`config.mk`:
```
export PLATFORM = asap7
export DESIGN_NAME = elevator_call_scheduler_flat
export DESIGN_NICKNAME = d
export VERILOG_FILES = /design/src/rtl/elevator_call_scheduler_if.sv /design/src/rtl/elevator_call_scheduler.sv /design/src/flat_wrapper.sv
export SDC_FILE = /design/constraint.sdc
export NUM_CORES = 1
export LEC_CHECK = 0
export BUFFER_PORTS_ARGS = -buffer_cell BUFx2_ASAP7_75t_R
export CORE_MARGIN = 2.5
export CORE_UTILIZATION = 45
export CORNER = BC
export CTS_CLUSTER_DIAMETER = 5
export DETAILED_ROUTE_END_ITERATION = 6
export GPL_ROUTABILITY_DRIVEN = 0
export PLACE_DENSITY = 0.74
export SLEW_MARGIN = 15
export SYNTH_ARGS = -nofsm -noshare
export SYNTH_HDL_FRONTEND = slang
export SYNTH_SLANG_ARGS = --single-unit
```
`constraint.sdc`:
```
# times in ps, capacitances in fF
create_clock -name clk -period 330 [get_ports clk]
set_input_delay 49.5 -clock clk [delete_from_list [all_inputs] [get_ports clk]]
set_output_delay 49.5 -clock clk [all_outputs]
set_load 1 [all_outputs]
```
`src/rtl/elevator_call_scheduler_if.sv`:
```
// ----------------------------------------------------------------------------
// elevator_call_scheduler_if
// Bundles the button-side call strobe, the car-side feedback and the
// scheduler outputs into one interface.
//   master : the environment (button logic + car); drives calls and car state
//   slave  : the scheduler; drives target/direction/door/status outputs
// Signals:
//   call_valid, call_floor   : one floor call per cycle from hall/cab buttons
//   car_floor, car_complete  : car position and "stopped at requested floor"
//   target                   : floor request to the car
//   dir_up, dir_dn           : current sweep direction
//   door_open, busy          : dwell in progress / scheduler has work
//   pending                  : bitmap of outstanding calls
//   call_err                 : out-of-range call was dropped
// ----------------------------------------------------------------------------
interface elevator_call_scheduler_if #(
   parameter int NUM_FLOORS = 16,
   parameter int FLOOR_W    = 4
);
   logic                  call_valid;
   logic [FLOOR_W-1:0]    call_floor;
   logic [FLOOR_W-1:0]    car_floor;
   logic                  car_complete;
   logic [FLOOR_W-1:0]    target;
   logic                  dir_up;
   logic                  dir_dn;
   logic                  door_open;
   logic                  busy;
   logic [NUM_FLOORS-1:0] pending;
   logic                  call_err;

   modport master (
      output call_valid, call_floor, car_floor, car_complete,
      input  target, dir_up, dir_dn, door_open, busy, pending, call_err
   );

   modport slave (
      input  call_valid, call_floor, car_floor, car_complete,
      output target, dir_up, dir_dn, door_open, busy, pending, call_err
   );
endinterface

```
`src/rtl/elevator_call_scheduler.sv`:
```
// ----------------------------------------------------------------------------
// elevator_call_scheduler
// SCAN scheduler for a single elevator car. Latches floor calls into a pending
// bitmap, sweeps the car in one direction while calls remain ahead, reverses
// when only calls behind remain, and times the door dwell at each stop.
// Ports:
//   clk  : system clock, all state on posedge
//   rst  : asynchronous active-high reset
//   bus  : elevator_call_scheduler_if.slave (calls in, car feedback in,
//          target/dir/door/busy/pending/call_err out, all registered)
// ----------------------------------------------------------------------------
module elevator_call_scheduler #(
   parameter int NUM_FLOORS  = 16,
   parameter int FLOOR_W     = 4,
   parameter int DOOR_CYCLES = 20
) (
   input logic                       clk,
   input logic                       rst,
   elevator_call_scheduler_if.slave  bus
);
   localparam int SPAN  = 1 << FLOOR_W;
   localparam int CNT_W = (DOOR_CYCLES > 1) ? $clog2(DOOR_CYCLES) : 1;
   localparam logic [CNT_W-1:0] CNT_LAST = CNT_W'(DOOR_CYCLES - 1);

   typedef enum logic [3:0] {
      ST_IDLE = 4'b0001,
      ST_UP   = 4'b0010,
      ST_DN   = 4'b0100,
      ST_DOOR = 4'b1000
   } state_t;

   state_t                state_q, state_d;
   logic [FLOOR_W-1:0]    target_q, target_d;
   logic                  dir_up_q, dir_up_d;
   logic                  dir_dn_q, dir_dn_d;
   logic                  door_q, door_d;
   logic                  busy_q, busy_d;
   logic [NUM_FLOORS-1:0] pending_q, pending_d;
   logic                  err_q, err_d;
   logic [CNT_W-1:0]      cnt_q, cnt_d;

   logic [SPAN-1:0]       pend_ext_s;
   logic [SPAN-1:0]       call_oh_s;
   logic [SPAN-1:0]       car_oh_s;
   logic                  call_ok_s;
   logic                  car_hit_s;
   logic                  above_s, below_s;
   logic [FLOOR_W-1:0]    near_up_s, near_dn_s;
   logic                  set_s, clr_s;
   logic                  hit_up_s, hit_dn_s;

   // Scan the pending map relative to the car: nearest call above and below.
   always_comb begin
      pend_ext_s                   = '0;
      pend_ext_s[NUM_FLOORS-1:0]   = pending_q;
      above_s   = 1'b0;
      below_s   = 1'b0;
      near_up_s = '0;
      near_dn_s = '0;
      hit_up_s  = 1'b0;
      hit_dn_s  = 1'b0;
      // Descending walk: the last hit above the car is the lowest one.
      for (int i = SPAN - 1; i >= 0; i--) begin
         hit_up_s  = pend_ext_s[i] && (i > int'(bus.car_floor));
         above_s   = above_s | hit_up_s;
         near_up_s = hit_up_s ? FLOOR_W'(i) : near_up_s;
      end
      // Ascending walk: the last hit below the car is the highest one.
      for (int i = 0; i < SPAN; i++) begin
         hit_dn_s  = pend_ext_s[i] && (i < int'(bus.car_floor));
         below_s   = below_s | hit_dn_s;
         near_dn_s = hit_dn_s ? FLOOR_W'(i) : near_dn_s;
      end
      car_hit_s = pend_ext_s[bus.car_floor];
      call_ok_s = bus.call_valid && (int'(bus.call_floor) < NUM_FLOORS);
      call_oh_s = {{(SPAN-1){1'b0}}, 1'b1} << bus.call_floor;
      car_oh_s  = {{(SPAN-1){1'b0}}, 1'b1} << bus.car_floor;
   end

   // Next-state, target, direction and dwell counter for the SCAN FSM.
   always_comb begin
      state_d  = state_q;
      target_d = target_q;
      dir_up_d = dir_up_q;
      dir_dn_d = dir_dn_q;
      cnt_d    = cnt_q;
      clr_s    = 1'b0;
      case (state_q)
         ST_IDLE: begin
            dir_up_d = 1'b0;
            dir_dn_d = 1'b0;
            if (car_hit_s) begin
               state_d = ST_DOOR;
               clr_s   = 1'b1;
               cnt_d   = '0;
            end else if (above_s) begin
               state_d  = ST_UP;
               target_d = near_up_s;
               dir_up_d = 1'b1;
            end else if (below_s) begin
               state_d  = ST_DN;
               target_d = near_dn_s;
               dir_dn_d = 1'b1;
            end else begin
               target_d = (int'(bus.car_floor) < NUM_FLOORS) ? bus.car_floor : target_q;
            end
         end
         ST_UP: begin
            dir_up_d = 1'b1;
            dir_dn_d = 1'b0;
            if (bus.car_complete && (bus.car_floor == target_q)) begin
               state_d = ST_DOOR;
               clr_s   = 1'b1;
               cnt_d   = '0;
            end else if ((bus.car_floor != target_q) && above_s) begin
               // Re-aim every cycle so a call appearing en route is served first.
               target_d = near_up_s;
            end else begin
               target_d = target_q;
            end
         end
         ST_DN: begin
            dir_up_d = 1'b0;
            dir_dn_d = 1'b1;
            if (bus.car_complete && (bus.car_floor == target_q)) begin
               state_d = ST_DOOR;
               clr_s   = 1'b1;
               cnt_d   = '0;
            end else if ((bus.car_floor != target_q) && below_s) begin
               target_d = near_dn_s;
            end else begin
               target_d = target_q;
            end
         end
         ST_DOOR: begin
            if (call_ok_s && (bus.call_floor == bus.car_floor)) begin
               // Someone pressed for this floor while the door is open: extend.
               cnt_d = '0;
            end else if (cnt_q == CNT_LAST) begin
               cnt_d = '0;
               if (dir_up_q && above_s) begin
                  state_d  = ST_UP;
                  target_d = near_up_s;
               end else if (dir_dn_q && below_s) begin
                  state_d  = ST_DN;
                  target_d = near_dn_s;
               end else if (above_s) begin
                  state_d  = ST_UP;
                  target_d = near_up_s;
                  dir_up_d = 1'b1;
                  dir_dn_d = 1'b0;
               end else if (below_s) begin
                  state_d  = ST_DN;
                  target_d = near_dn_s;
                  dir_up_d = 1'b0;
                  dir_dn_d = 1'b1;
               end else begin
                  state_d  = ST_IDLE;
                  dir_up_d = 1'b0;
                  dir_dn_d = 1'b0;
               end
            end else begin
               cnt_d = cnt_q + CNT_W'(1);
            end
         end
         default: begin
            state_d  = ST_IDLE;
            target_d = '0;
            dir_up_d = 1'b0;
            dir_dn_d = 1'b0;
            cnt_d    = '0;
         end
      endcase
   end

   // Pending map update and registered status outputs; a clear beats a set.
   always_comb begin
      set_s     = call_ok_s && !((state_q == ST_DOOR) && (bus.call_floor == bus.car_floor));
      pending_d = (pending_q | (set_s ? call_oh_s[NUM_FLOORS-1:0] : '0))
                  & ~(clr_s ? car_oh_s[NUM_FLOORS-1:0] : '0);
      door_d    = (state_d == ST_DOOR);
      busy_d    = (state_d != ST_IDLE) || (pending_d != '0);
      err_d     = bus.call_valid && !call_ok_s;
   end

   // State and output registers with asynchronous reset.
   always_ff @(posedge clk or posedge rst) begin
      if (rst) begin
         state_q   <= ST_IDLE;
         target_q  <= '0;
         dir_up_q  <= 1'b0;
         dir_dn_q  <= 1'b0;
         door_q    <= 1'b0;
         busy_q    <= 1'b0;
         pending_q <= '0;
         err_q     <= 1'b0;
         cnt_q     <= '0;
      end else begin
         state_q   <= state_d;
         target_q  <= target_d;
         dir_up_q  <= dir_up_d;
         dir_dn_q  <= dir_dn_d;
         door_q    <= door_d;
         busy_q    <= busy_d;
         pending_q <= pending_d;
         err_q     <= err_d;
         cnt_q     <= cnt_d;
      end
   end

   assign bus.target    = target_q;
   assign bus.dir_up    = dir_up_q;
   assign bus.dir_dn    = dir_dn_q;
   assign bus.door_open = door_q;
   assign bus.busy      = busy_q;
   assign bus.pending   = pending_q;
   assign bus.call_err  = err_q;
endmodule
```
`src/flat_wrapper.sv`:
```
// flat-port wrapper written by rule: the top's interface ports become plain ports
module elevator_call_scheduler_flat 
#(
   parameter int NUM_FLOORS  = 16,
   parameter int FLOOR_W     = 4,
   parameter int DOOR_CYCLES = 20
)
  (clk, rst, bus_call_valid, bus_call_floor, bus_car_floor, bus_car_complete, bus_target, bus_dir_up, bus_dir_dn, bus_door_open, bus_busy, bus_pending, bus_call_err);
  elevator_call_scheduler_if #(.NUM_FLOORS(NUM_FLOORS), .FLOOR_W(FLOOR_W)) bus_i ();
  input logic clk;
  input logic rst;
  input wire logic [$bits(bus_i.call_valid)-1:0] bus_call_valid;
  input wire logic [$bits(bus_i.call_floor)-1:0] bus_call_floor;
  input wire logic [$bits(bus_i.car_floor)-1:0] bus_car_floor;
  input wire logic [$bits(bus_i.car_complete)-1:0] bus_car_complete;
  output wire logic [$bits(bus_i.target)-1:0] bus_target;
  output wire logic [$bits(bus_i.dir_up)-1:0] bus_dir_up;
  output wire logic [$bits(bus_i.dir_dn)-1:0] bus_dir_dn;
  output wire logic [$bits(bus_i.door_open)-1:0] bus_door_open;
  output wire logic [$bits(bus_i.busy)-1:0] bus_busy;
  output wire logic [$bits(bus_i.pending)-1:0] bus_pending;
  output wire logic [$bits(bus_i.call_err)-1:0] bus_call_err;
  assign bus_i.call_valid = bus_call_valid;
  assign bus_i.call_floor = bus_call_floor;
  assign bus_i.car_floor = bus_car_floor;
  assign bus_i.car_complete = bus_car_complete;
  assign bus_target = bus_i.target;
  assign bus_dir_up = bus_i.dir_up;
  assign bus_dir_dn = bus_i.dir_dn;
  assign bus_door_open = bus_i.door_open;
  assign bus_busy = bus_i.busy;
  assign bus_pending = bus_i.pending;
  assign bus_call_err = bus_i.call_err;
  elevator_call_scheduler #(.NUM_FLOORS(NUM_FLOORS), .FLOOR_W(FLOOR_W), .DOOR_CYCLES(DOOR_CYCLES)) u_core (.clk(clk), .rst(rst), .bus(bus_i));
endmodule
```
# Yosys cells after proc, flatten, opt, wreduce, memory -nomap -nowiden
# Cells that the tools add are included.
# word_totals
in_bits	12
ff_bits	33
wordCells	221
# classes
mux	81
n_addsub	1
shifts	2
bitwise	31
n_reduce_logical	45
eq_ne	22
order_cmp	31
# ops
op	count
4-bit 2-to-1 mux	50
1-bit logical AND	38
4-bit greater-than comparator, first input constant	8
16-bit 2-to-1 mux	2
1-bit by 4-bit left shift with 16-bit output, first input constant	2
4-bit < comparator, first input constant	7
1-bit OR	28
5-bit 2-to-1 mux	4
1-bit 2-to-1 mux	17
16-bit bitwise AND	1
3-bit by 4-bit greater-than comparator with 1-bit output, first input constant	4
3-bit by 4-bit < comparator with 1-bit output, first input constant	4
16-bit NOT	1
16-bit OR	1
4-bit one-hot mux with 4 select lines	1
16-bit nonzero test	1
5-bit one-hot mux with 3 select lines	1
2-bit inequality test, second input constant	6
4-bit one-hot mux with 3 select lines	1
2-bit by 1-bit inequality test with 1-bit output, second input constant	5
4-bit == test	2
4-bit == test, second input constant	2
2-bit by 4-bit greater-than comparator with 1-bit output, first input constant	2
1-bit by 4-bit < comparator with 1-bit output, first input constant	2
21 further kinds	23

# Depth between registers and ports, before layout
# Gate-level depths: netlist of run 1.
# depth
ltp_word	25
ltp_mapped	11

# Worst setup path before layout of run 1
# OpenSTA, ideal clock, no wires.
# synth_path
path_type	input to register
startpoint	input bus_car_floor[2]
endpoint	register u_core.target_q[0] (netlist: u_core.bus.target[0])
arrival_time_ps	282.8
required_ps	324.7
n_path_buf	3
setup_time_ps	5.3
path_stages	11
slack_ps	41.9
path_cell_list	BUFx6f OR2x2 BUFx6f OR3x1 OA211x2 OR5x1 BUFx6f AO21x2 OA211x2 OR4x1 OA22x2
# synth_via
elab_chain_cells	23
elab_cells_between_ends	150
cone_classes	order compare: 30; eq/ne: 10; mux: 45; bitwise: 28; reduce/logical: 37
# synth_rtl
element	line_no	rtl
start, declared	flat_wrapper.sv:14	input wire logic [$bits(bus_i.car_floor)-1:0] bus_car_floor;
1-bit by 4-bit < comparator with 1-bit output / 4-bit greater-than comparator (equally long branches)	elevator_call_scheduler.sv:70, elevator_call_scheduler.sv:64	
1-bit logical AND, on equally long branches	elevator_call_scheduler.sv:70, elevator_call_scheduler.sv:64	
1-bit 2-to-1 mux / 4-bit 2-to-1 mux (equally long branches)	elevator_call_scheduler.sv:72, elevator_call_scheduler.sv:66	
4-bit 2-to-1 mux, on equally long branches (13 in a row)	elevator_call_scheduler.sv:72, elevator_call_scheduler.sv:66	
4-bit 2-to-1 mux, on equally long branches	elevator_call_scheduler.sv:152, elevator_call_scheduler.sv:66	
4-bit 2-to-1 mux	elevator_call_scheduler.sv:147	end else if (above_s) begin
4-bit 2-to-1 mux	elevator_call_scheduler.sv:144	end else if (dir_dn_q && below_s) begin
4-bit 2-to-1 mux	elevator_call_scheduler.sv:141	if (dir_up_q && above_s) begin
4-bit 2-to-1 mux	elevator_call_scheduler.sv:139	end else if (cnt_q == CNT_LAST) begin
4-bit 2-to-1 mux	elevator_call_scheduler.sv:136	if (call_ok_s && (bus.call_floor == bus.car_floor)) begin
4-bit one-hot mux with 4 select lines	elevator_call_scheduler.sv:88	case (state_q)
end signal, assigned	elevator_call_scheduler.sv:200	target_q <= target_d;
end, declared	elevator_call_scheduler.sv:33	logic [FLOOR_W-1:0] target_q, target_d;
# Several ways; a longest one is shown, not always the timed one. The select of a mux whose other input is x is not followed.
# A chain may end at the register's enable or synchronous reset.

# Final worst setup path of run 1
# layout_path
startpoint	register u_core.pending_q[11] (netlist: u_core.bus.pending[11])
endpoint	register u_core.busy_q (netlist: u_core.bus.busy)
# layout_via
elab_chain_cells	20
elab_cells_between_ends	40
cone_classes	eq/ne: 1; mux: 15; bitwise: 18; reduce/logical: 6
# layout_rtl
element	line_no	rtl
start, declared	elevator_call_scheduler.sv:38	logic [NUM_FLOORS-1:0] pending_q, pending_d;
start signal, assigned	elevator_call_scheduler.sv:205	pending_q <= pending_d;
1-bit logical AND	elevator_call_scheduler.sv:64	hit_up_s = pend_ext_s[i] && (i > int'(bus.car_floor));
1-bit OR (11 in a row)	elevator_call_scheduler.sv:65	above_s = above_s | hit_up_s;
4-bit 2-to-1 mux	elevator_call_scheduler.sv:147	
4-bit 2-to-1 mux	elevator_call_scheduler.sv:144	
4-bit 2-to-1 mux	elevator_call_scheduler.sv:141	
4-bit 2-to-1 mux	elevator_call_scheduler.sv:139	
4-bit 2-to-1 mux	elevator_call_scheduler.sv:136	
4-bit one-hot mux with 3 select lines	elevator_call_scheduler.sv:88	
4-bit by 1-bit inequality test with 1-bit output	elevator_call_scheduler.sv:182	busy_d = (state_d != ST_IDLE) || (pending_d != '0);
1-bit logical OR (*)	elevator_call_scheduler.sv:182	
net u_core.busy_d	elevator_call_scheduler.sv:37	logic busy_q, busy_d;
end signal, assigned	elevator_call_scheduler.sv:204	busy_q <= busy_d;
end, declared	elevator_call_scheduler.sv:37	
# Mark *: on every way through the listed nets, which the timed path passes. The rest lies on a longest branch. The select of a mux whose other input is x is not followed.

==> results of run 1 <==
worst min path at each step:
stage | start | endpoint | slack [ps] | depth (start not counted)
floorplan | u_core.bus.dir_dn$_DFFE_PP0P_ | u_core.bus.dir_dn$_DFFE_PP0P_ | 38 | 1
detailed placement | u_core.bus.dir_dn$_DFFE_PP0P_ | u_core.bus.dir_dn$_DFFE_PP0P_ | 40 | 1
finish | rst | u_core.cnt_q[0]$_DFFE_PP0P_ | 33 | 2
global placement | u_core.bus.dir_dn$_DFFE_PP0P_ | u_core.bus.dir_dn$_DFFE_PP0P_ | 39 | 1
CTS | bus_call_valid | u_core.cnt_q[3]$_DFFE_PP0P_ | 34 | 3
global route | bus_call_valid | u_core.cnt_q[3]$_DFFE_PP0P_ | 34 | 3
critical path, cell delays in order, from the launching register on:
cell         delay [ps]
DFFASRHQNx1          56
INVx1                21
AO32x1               34
OR3x1                26
OR5x1                38
BUFx6f               20
OR2x2                19
AO21x1               21
AO211x2              20
OR5x1                32
cell families (layout without fill, tap and decap cells):
group	Yosys count	count (layout)	synth area share [%]
and+or+nand+nor	153	153	29.6
AOI/OAI and AO/OA	145	145	33.5
buffers and inverters	71	112	8.50
DFF	32	32	24.6
xor gates and xnor gates	11	11	3.57
other	2	33	0.177
per-layer routing:
layer / vias to the layer above / part of all wire, %
M1: 1606 / -
M2: 2450 / 34
M3: 426 / 50
M4: 43 / 13
M5: 0 / 3.0
M6: 0 / 0
M7: - / 0
synth_stat cells (2+ instances only):
cell type    count  share of area [%]
OR5x1            7                1.7
AO22x1           3               0.80
BUFx4f           3               0.71
NOR2x1          14                2.5
OA211x2         16                3.8
AO31x2           2               0.94
BUFx2            8                1.2
DFFASRHQNx1     32                 25
BUFx6f           4                1.2
OR2x2           10                1.8
AND3x1          17                3.0
XNOR2x2          6                1.9
XOR2x2           5                1.6
NAND2x1         32                5.7
AND2x2          19                3.4
AND4x1          10                2.1
AO21x1          32                5.7
OR3x1           21                3.7
AOI21x1         12                2.8
AO221x1          4                1.2
NOR3x1           7                2.3
OA21x2          28                5.8
AO32x1          11                2.6
OR4x1           11                2.3
INVx1           51                4.5
NAND3x1          2               0.65
OA22x2           8                2.4
AOI211x1         2               0.71
AND5x1           2               0.47
BUFx3            4               0.71
OAI21x1         22                5.2
AOI22x1          2               0.59
final cells by class:
class	instances	share of cell area, %
timing repair buffer	53	7.58
multi-input combinational	309	58.9
inverter	51	3.99
tie	33	2.58
tap	76	3.96
clock inverter	1	0.130
clock buffer	7	1.20
sequential	32	21.7
sequential cells by signal (all words and copies together) (netlist names):
register              flops
u_core.bus.target         4
u_core.bus.pending       16
u_core.cnt_q              5
u_core.state_q            3
u_core.bus.busy           1
u_core.bus.door_open      1
u_core.bus.dir_dn         1
u_core.bus.dir_up         1
through the flow:
step / utilization [%] / std cells / total power, mW
6_report: 52.3 / 562 / 1.14
5_1_grt: 52.3 / 562 / 1.18
4_1_cts: 52.3 / 562 / 1.14
3_5_place_dp: 51.6 / 554 / 1.04
3_3_place_gp: 51.6 / 554 / 1.03
2_1_floorplan: - / 445 / 0.891
power breakdown:
part           switching [mW]  internal [mW]  total (mW)
clock                  0.0536         0.0463      0.0999
combinational           0.368          0.345       0.712
sequential             0.0983          0.229       0.327
total                   0.520          0.620        1.14
==> flow_metrics.py, run 1 <==
metrics = {
    "setup_path": {
        "cp.required_ps": 367,
        "endpoint": "u_core.bus.busy$_DFF_PP0_",
        "endpoint_kind": "flip-flop",
        "arrival_ps": 329,
        "crit_start": "u_core.bus.pending[11]$_DFF_PP0_",
        "rr_worst_depth": 9,
        "crit_path_max_fanout": 8,
        "start_kind": "flip-flop",
        "rr_endpoint": "u_core.bus.busy$_DFF_PP0_",
        "regToRegSetupSlack_ps": 39,
        "critical_path_class": "reg2reg",
        "r2r_start": "u_core.bus.pending[11]$_DFF_PP0_",
    },
    "route": {
        "num_vias": 4525,
        "drt_iter0_markers": 135,
        "wl_um": 1350,
        "viasPerCell": 8.05,
        "m2_length_um": 462,
        "drc": 0,
        "first_pass_iters": 4,
        "m3_length_um": 671,
        "wl_per_cell_um": 2.40,
        "drt.antenna.violating_nets": 0,
        "dr_wl_m4_um": 174,
    },
    "power_and_ir_drop": {
        "irDropWorstVdd_uv": 6340,
        "p_per_area_nw_per_um2": 20400,
        "power_leakage_nw": 30.9,
    },
    "cells_and_area": {
        "syn2layout_area_growth_pct": 13.3,
        "layout-drive-gt1-share_pct": 32.5,
        "seq_area_um2": 12.1,
        "fillCellCount": 590,
        "multi_input_area_um2": 33.0,
        "final_cell_mix": "INVx1 (51), BUFx2 (41)",
        "antenna_cells": 0,
        "final_cell_area_um2": 56.0,
        "nets": 497,
        "final_common_cell": "INVx1",
    },
    "timing": {
        "worst_hold_slack_ps": 33.3,
        "final.setup_skew_ps": 3.87,
        "max_slew_margin_pct": 64.5,
        "setup_violations": 0,
        "final_max_slew_viol_count": 0,
        "rsz0062_at_grt": "false",
        "clock.fmax_mhz": 3430,
        "min_period_ps": 291,
        "setup_slack_ps": 38.8,
        "min_period_over_period_pct": 88.3,
        "worst_slew_pin_slew_ps": 113,
        "tns_ps": 0,
        "hold_violations": 0,
    },
    "synth": {
        "ys_ff_latch": 32,
        "ys_seq_area_share_pct": 24.6,
        "async_reset_ff_share_pct": 100,
        "syn_inst": 414,
        "synthesis.area_um2": 49.4,
        "ys_warn_count": 1,
        "yosysUniqueCellTypes": 39,
        "synth.avg_cell_area_um2": 0.119,
        "ys.flop_type": "DFFASRHQNx1",
    },
    "placed_design": {
        "dp_hpwl_um": 1080,
        "numPortBuffers": 35,
        "pre_cts_slack_ps": 17.2,
        "placed_area_um2": 55.2,
    },
    "global_routing": {
        "grt_util_all_layers_pct": 6.53,
        "grt-busiest-layer": "M2",
        "overflow": 0,
        "grt_pass1_vias": 3976,
        "grt_use_m3_pct": 13.5,
        "globalRoutem4Util_pct": 1.97,
        "grtUsagem2_pct": 14.4,
        "grt_pass1_wl_um": 2080,
        "grt_max_degree": 23,
    },
    "cts": {
        "cts_hold_buf": 0,
        "htreeDepth": 2,
        "cts_buffers": 5,
        "cts_resized": 0,
        "clk_pin_slew_worst_paths_ps": 25,
        "cts_buffer_depth": 2,
        "clock_sinks": 32,
        "cts_tree": "built",
        "cts_setup_buffers": 0,
        "clk_latency_ps": 39,
        "cts_root_buf": "BUFx2",
    },
    "floorplanning": {
        "initial_core_util_pct": 46.2,
        "die_w_um": 15.5,
        "io_pins": 37,
        "fp.dieH_um": 15.5,
        "core_area_um2": 107,
        "dieArea_um2": 239,
        "num_rows": 38,
    },
    "flow_run": {
        "cap_violations": 0,
    },
    "min_path": {
        "holdCritPathClass": "in2async",
    },
    "outcome": {
        "status": "complete, no violations",
    },
}
(Power assumes the default switching activity.)
==> run 2, diff against run 1 <==
--- a/config.mk
+++ b/config.mk
@@ -9,6 +9,7 @@
 export CORE_MARGIN = 2.5
 export CORE_UTILIZATION = 45
 export CORNER = BC
+export CTS_BUF_LIST = BUFx4_ASAP7_75t_R BUFx8_ASAP7_75t_R
 export CTS_CLUSTER_DIAMETER = 5
 export DETAILED_ROUTE_END_ITERATION = 6
 export GPL_ROUTABILITY_DRIVEN = 0
==> run 2 against run 1 <==
Wire length is essentially flat; total power about the same; critical path depth is the same; combinational power hardly changed; clock skew is 0.98 ps lower; critical endpoint unchanged; first-iteration DRC count fell by 15%; clock power hardly changed.
==> flow_metrics.py, run 2 (synthesis gave the netlist of run 1 again) <==
metrics = {
    "cts": {
        "cts_resized": 0,
        "htreeDepth": 2,
        "clock_sinks": 32,
        "cts_root_buf": "BUFx4",
        "cts_setup_buffers": 0,
        "clk_pin_slew_worst_paths_ps": 17,
        "clk_latency_ps": 42,
        "cts_hold_buf": 0,
        "cts_tree": "built",
        "cts_buffer_depth": 2,
        "cts_buffers": 5,
    },
    "cells_and_area": {
        "nets": 497,
        "final_cell_area_um2": 56.0,
        "layout-drive-gt1-share_pct": 32.5,
        "final_cell_mix": "INVx1 (51), BUFx2 (35)",
        "final_common_cell": "INVx1",
        "postLayoutCoreUtil_pct": 52.3,
        "syn2layout_area_growth_pct": 13.3,
        "stdcell_count": 562,
        "antenna_cells": 0,
        "largest_reg_flops": 16,
    },
    "timing": {
        "clock.fmax_mhz": 3430,
        "min_period_ps": 291,
        "hold_violations": 0,
        "worst_slew_pin_slew_ps": 114,
        "final_max_slew_viol_count": 0,
        "max_slew_margin_pct": 64.5,
        "setup_violations": 0,
        "rsz0062_at_grt": "false",
        "final.setup_skew_ps": 2.89,
        "tns_ps": 0,
        "min_period_over_period_pct": 88.3,
    },
    "route": {
        "drt_iter0_markers": 115,
        "wl_um": 1350,
        "viasPerCell": 8.02,
        "first_pass_iters": 4,
        "drc": 0,
        "wl_per_cell_um": 2.40,
        "num_vias": 4506,
        "drt.antenna.violating_nets": 0,
    },
    "setup_path": {
        "crit_start": "u_core.bus.pending[11]$_DFF_PP0_",
        "rr_worst_depth": 9,
        "arrival_ps": 330,
        "critical_path_class": "reg2reg",
        "endpoint_kind": "flip-flop",
        "r2r_start": "u_core.bus.pending[11]$_DFF_PP0_",
        "rr_endpoint": "u_core.bus.busy$_DFF_PP0_",
        "cp.required_ps": 368,
        "regToRegSetupSlack_ps": 39,
        "start_kind": "flip-flop",
        "endpoint": "u_core.bus.busy$_DFF_PP0_",
        "crit_path_max_fanout": 8,
    },
    "floorplanning": {
        "dieArea_um2": 239,
        "num_rows": 38,
        "initial_core_util_pct": 46.2,
        "die_w_um": 15.5,
        "core_area_um2": 107,
        "fp.dieH_um": 15.5,
        "io_pins": 37,
    },
    "global_routing": {
        "grt_max_degree": 23,
        "overflow": 0,
        "grt_util_all_layers_pct": 6.54,
        "grt_pass1_vias": 3977,
        "grt_pass1_wl_um": 2080,
    },
    "placed_design": {
        "placed_area_um2": 55.2,
        "placedCellCount": 554,
        "dp_hpwl_um": 1080,
        "numPortBuffers": 35,
    },
    "power_and_ir_drop": {
        "power.switching_mw": 0.519,
        "p_int_mw": 0.620,
        "seqPwrFrac_pct": 28.7,
        "power_leakage_nw": 30.9,
        "p_per_area_nw_per_um2": 20400,
        "power.share.clock_pct": 8.8,
        "irDropWorstVdd_uv": 6030,
        "swShare_pct": 45.6,
        "combPwrFrac_pct": 62.5,
    },
    "min_path": {
        "holdCritPathClass": "in2async",
    },
    "outcome": {
        "status": "complete, no violations",
    },
    "flow_run": {
        "cap_violations": 0,
    },
}
-- run 2: worst min path at each step --
stage	cells after the start	from	slack [ps]	end
global placement	1	u_core.bus.dir_dn$_DFFE_PP0P_	39	u_core.bus.dir_dn$_DFFE_PP0P_
CTS	3	bus_call_valid	33	u_core.cnt_q[3]$_DFFE_PP0P_
global route	3	bus_call_valid	34	u_core.cnt_q[3]$_DFFE_PP0P_
detailed placement	1	u_core.bus.dir_dn$_DFFE_PP0P_	40	u_core.bus.dir_dn$_DFFE_PP0P_
floorplan	1	u_core.bus.dir_dn$_DFFE_PP0P_	38	u_core.bus.dir_dn$_DFFE_PP0P_
finish	2	rst	32	u_core.cnt_q[0]$_DFFE_PP0P_
-- run 2: cell type report --
cell class | count | area, µm²
Tap cell | 76 | 2.22
Clock buffer | 6 | 0.612
Multi-Input combinational cell | 309 | 33.0
Tie cell | 33 | 1.44
Clock inverter | 2 | 0.131
Fill cell | 592 | 51.0
Sequential cell | 32 | 12.1
Timing Repair Buffer | 53 | 4.24
Inverter | 51 | 2.23
-- run 2: metrics by stage --
step                total power [mW]  setup slack, ps  hold slack [ps]
global route                    1.18             34.2             33.7
global placement                1.03             19.6             39.5
CTS                             1.14             43.5             32.7
detailed placement              1.04             17.2             39.6
floorplan                      0.891             41.9             38.0
finish                          1.14             38.5             32.2
-- run 2: per-layer routing --
metal / wire length [µm] / global-route usage, % / vias to the layer above
M5: 41 / 1.65 / 0
M3: 670 / 13.5 / 438
M7: 0 / 0 / -
M6: 0 / 0 / 0
M2: 457 / 14.5 / 2423
M1: - / - / 1606
M4: 180 / 1.94 / 39
-- run 2: power by group through the flow --
| stage | registers [mW] | clock network [mW] | logic (mW) |
|---|---|---|---|
| 2_1_floorplan | 0.295 | 0 | 0.596 |
| 3_3_place_gp | 0.328 | 0 | 0.704 |
| 3_5_place_dp | 0.329 | 0 | 0.709 |
| 4_1_cts | 0.325 | 0.102 | 0.711 |
| 5_1_grt | 0.330 | 0.106 | 0.743 |
| 6_report | 0.327 | 0.100 | 0.712 |
-- run 2: critical path, cell delays in order (launching register included) --
cell	delay, ps
DFFASRHQNx1	55
INVx1	21
AO32x1	34
OR3x1	26
OR5x1	38
BUFx6f	20
OR2x2	19
AO21x1	21
AO211x2	19
OR5x1	32
==> run 3, diff against run 2 <==
--- a/config.mk
+++ b/config.mk
@@ -6,7 +6,6 @@
 export NUM_CORES = 1
 export LEC_CHECK = 0
 export BUFFER_PORTS_ARGS = -buffer_cell BUFx2_ASAP7_75t_R
-export CORE_MARGIN = 2.5
 export CORE_UTILIZATION = 45
 export CORNER = BC
 export CTS_BUF_LIST = BUFx4_ASAP7_75t_R BUFx8_ASAP7_75t_R
@@ -14,7 +13,7 @@
 export DETAILED_ROUTE_END_ITERATION = 6
 export GPL_ROUTABILITY_DRIVEN = 0
 export PLACE_DENSITY = 0.74
-export SLEW_MARGIN = 15
+export SLEW_MARGIN = 20
 export SYNTH_ARGS = -nofsm -noshare
 export SYNTH_HDL_FRONTEND = slang
 export SYNTH_SLANG_ARGS = --single-unit
==> run 3 against run 2 <==
Total power down 0.89%; setup slack gained 0.82 ps; count of clock-buffer cells in the layout did not move; global-route usage increased by 3.6 points; via count down 2.5%; final area grew 0.65%; clock skew increased by 0.88 ps; sequential share of layout area down 0.14 points; die area down 35%; cell count grew 0.36%; critical endpoint unchanged.
==> flow_metrics.py, run 3 (synthesis gave the netlist of run 1 again) <==
metrics = {
    "setup_path": {
        "cp.required_ps": 367,
        "arrival_ps": 328,
        "endpoint_kind": "flip-flop",
        "start_kind": "flip-flop",
        "crit_path_max_fanout": 8,
        "critical_path_class": "reg2reg",
    },
    "cells_and_area": {
        "largest_reg_flops": 16,
        "final_cell_mix": "INVx1 (51), BUFx2 (35)",
        "fillCellCount": 565,
        "antenna_cells": 0,
        "final_common_cell": "INVx1",
        "syn2layout_area_growth_pct": 14.1,
        "nets": 500,
        "layout-drive-gt1-share_pct": 32.8,
    },
    "power_and_ir_drop": {
        "power_mw": 1.13,
        "p_per_area_nw_per_um2": 20000,
        "power_leakage_nw": 31.3,
        "irDropWorstVdd_uv": 6460,
    },
    "route": {
        "wl_per_cell_um": 2.22,
        "drc": 0,
        "wl_um": 1250,
        "first_pass_iters": 4,
        "drt_iter0_markers": 130,
        "viasPerCell": 7.79,
        "drt.antenna.violating_nets": 0,
        "num_vias": 4393,
    },
    "timing": {
        "final_max_slew_viol_count": 0,
        "rsz0062_at_grt": "false",
        "final.setup_skew_ps": 3.77,
        "tns_ps": 0,
        "max_slew_margin_pct": 61.8,
        "min_period_over_period_pct": 88.1,
        "worst_hold_slack_ps": 32.1,
        "hold_violations": 0,
        "setup_violations": 0,
        "clock.fmax_mhz": 3440,
        "min_period_ps": 291,
        "worst_slew_pin_slew_ps": 122,
    },
    "cts": {
        "clock_sinks": 32,
        "cts_resized": 0,
        "clk_pin_slew_worst_paths_ps": 16,
        "clk_latency_ps": 42,
        "cts_buffer_depth": 2,
        "cts_setup_buffers": 0,
        "htreeDepth": 2,
        "cts_root_buf": "BUFx4",
        "cts_buffers": 5,
        "cts_hold_buf": 0,
        "cts_tree": "built",
    },
    "global_routing": {
        "grt_max_degree": 23,
        "grt_util_all_layers_pct": 10.1,
        "overflow": 0,
        "grt_pass1_vias": 3995,
        "grt_pass1_wl_um": 2000,
    },
    "placed_design": {
        "numPortBuffers": 35,
        "dp_hpwl_um": 1010,
    },
    "floorplanning": {
        "initial_core_util_pct": 46.2,
        "num_rows": 38,
        "io_pins": 37,
        "core_area_um2": 107,
        "fp.dieH_um": 12.5,
        "dieArea_um2": 156,
        "die_w_um": 12.5,
    },
    "flow_run": {
        "cap_violations": 0,
    },
    "outcome": {
        "status": "complete, no violations",
    },
    "min_path": {
        "holdCritPathClass": "in2reg",
    },
}
-- run 3: cell types whose count changed in the layout (fill, tap and decap cells not counted), sizes merged --
cell  before  now
BUF       59   62
INV       53   52
-- run 3: per-layer routing --
layer  routed length [µm]  GRT usage, %
M4                    169          2.96
M2                    442          23.9
M6                      0             0
M7                      0             0
M5                     30          2.22
M3                    607          20.3
-- run 3: cell type report --
type	instances	area, µm²	share of cell area (%)
timing repair buffer	56	4.68	8.31
clock buffer	6	0.612	1.09
tie	33	1.44	2.56
inverter	51	2.23	3.96
multi-input combinational	309	33.0	58.5
clock inverter	1	0.0583	0.104
tap	76	2.22	3.93
sequential	32	12.1	21.5
-- run 3: final timing paths --
path	depth (start not counted)	slack [ps]	from	to
hold reg to reg	1	40	u_core.bus.dir_dn$_DFFE_PP0P_	u_core.bus.dir_dn$_DFFE_PP0P_
setup reg to reg	9	39	u_core.bus.pending[11]$_DFF_PP0_	u_core.bus.busy$_DFF_PP0_
max in group asynchronous	3	232	rst	u_core.bus.pending[2]$_DFF_PP0_
setup / recovery	9	39	u_core.bus.pending[11]$_DFF_PP0_	u_core.bus.busy$_DFF_PP0_
min in group asynchronous	2	34	rst	u_core.bus.pending[5]$_DFF_PP0_
hold / removal	3	32	bus_call_valid	u_core.cnt_q[3]$_DFFE_PP0P_
-- run 3: metrics by stage --
stage / instance area, µm² / cells / util [%] / setup slack, ps
floorplan: 50.7 / 445 / - / 41.9
global placement: 55.7 / 557 / 52.1 / 14.2
detailed placement: 55.7 / 557 / 52.1 / 13.0
CTS: 56.3 / 564 / 52.7 / 44.2
global route: 56.3 / 564 / 52.7 / 36.5
finish: 56.3 / 564 / 52.7 / 39.3
-- run 3: power by group --
part | switching (mW) | leakage [nW] | total (mW) | internal [mW]
combinational | 0.363 | 27.1 | 0.710 | 0.347
sequential | 0.0955 | 3.75 | 0.325 | 0.230
clock | 0.0492 | 0.489 | 0.0936 | 0.0444
-- run 3: critical path, stage by stage (launching register included) --
cell	delay [ps]
DFFASRHQNx1	52
INVx1	20
AO32x1	35
OR3x1	25
OR5x1	41
BUFx6f	21
OR2x2	19
AO21x1	21
AO211x2	19
OR5x1	32
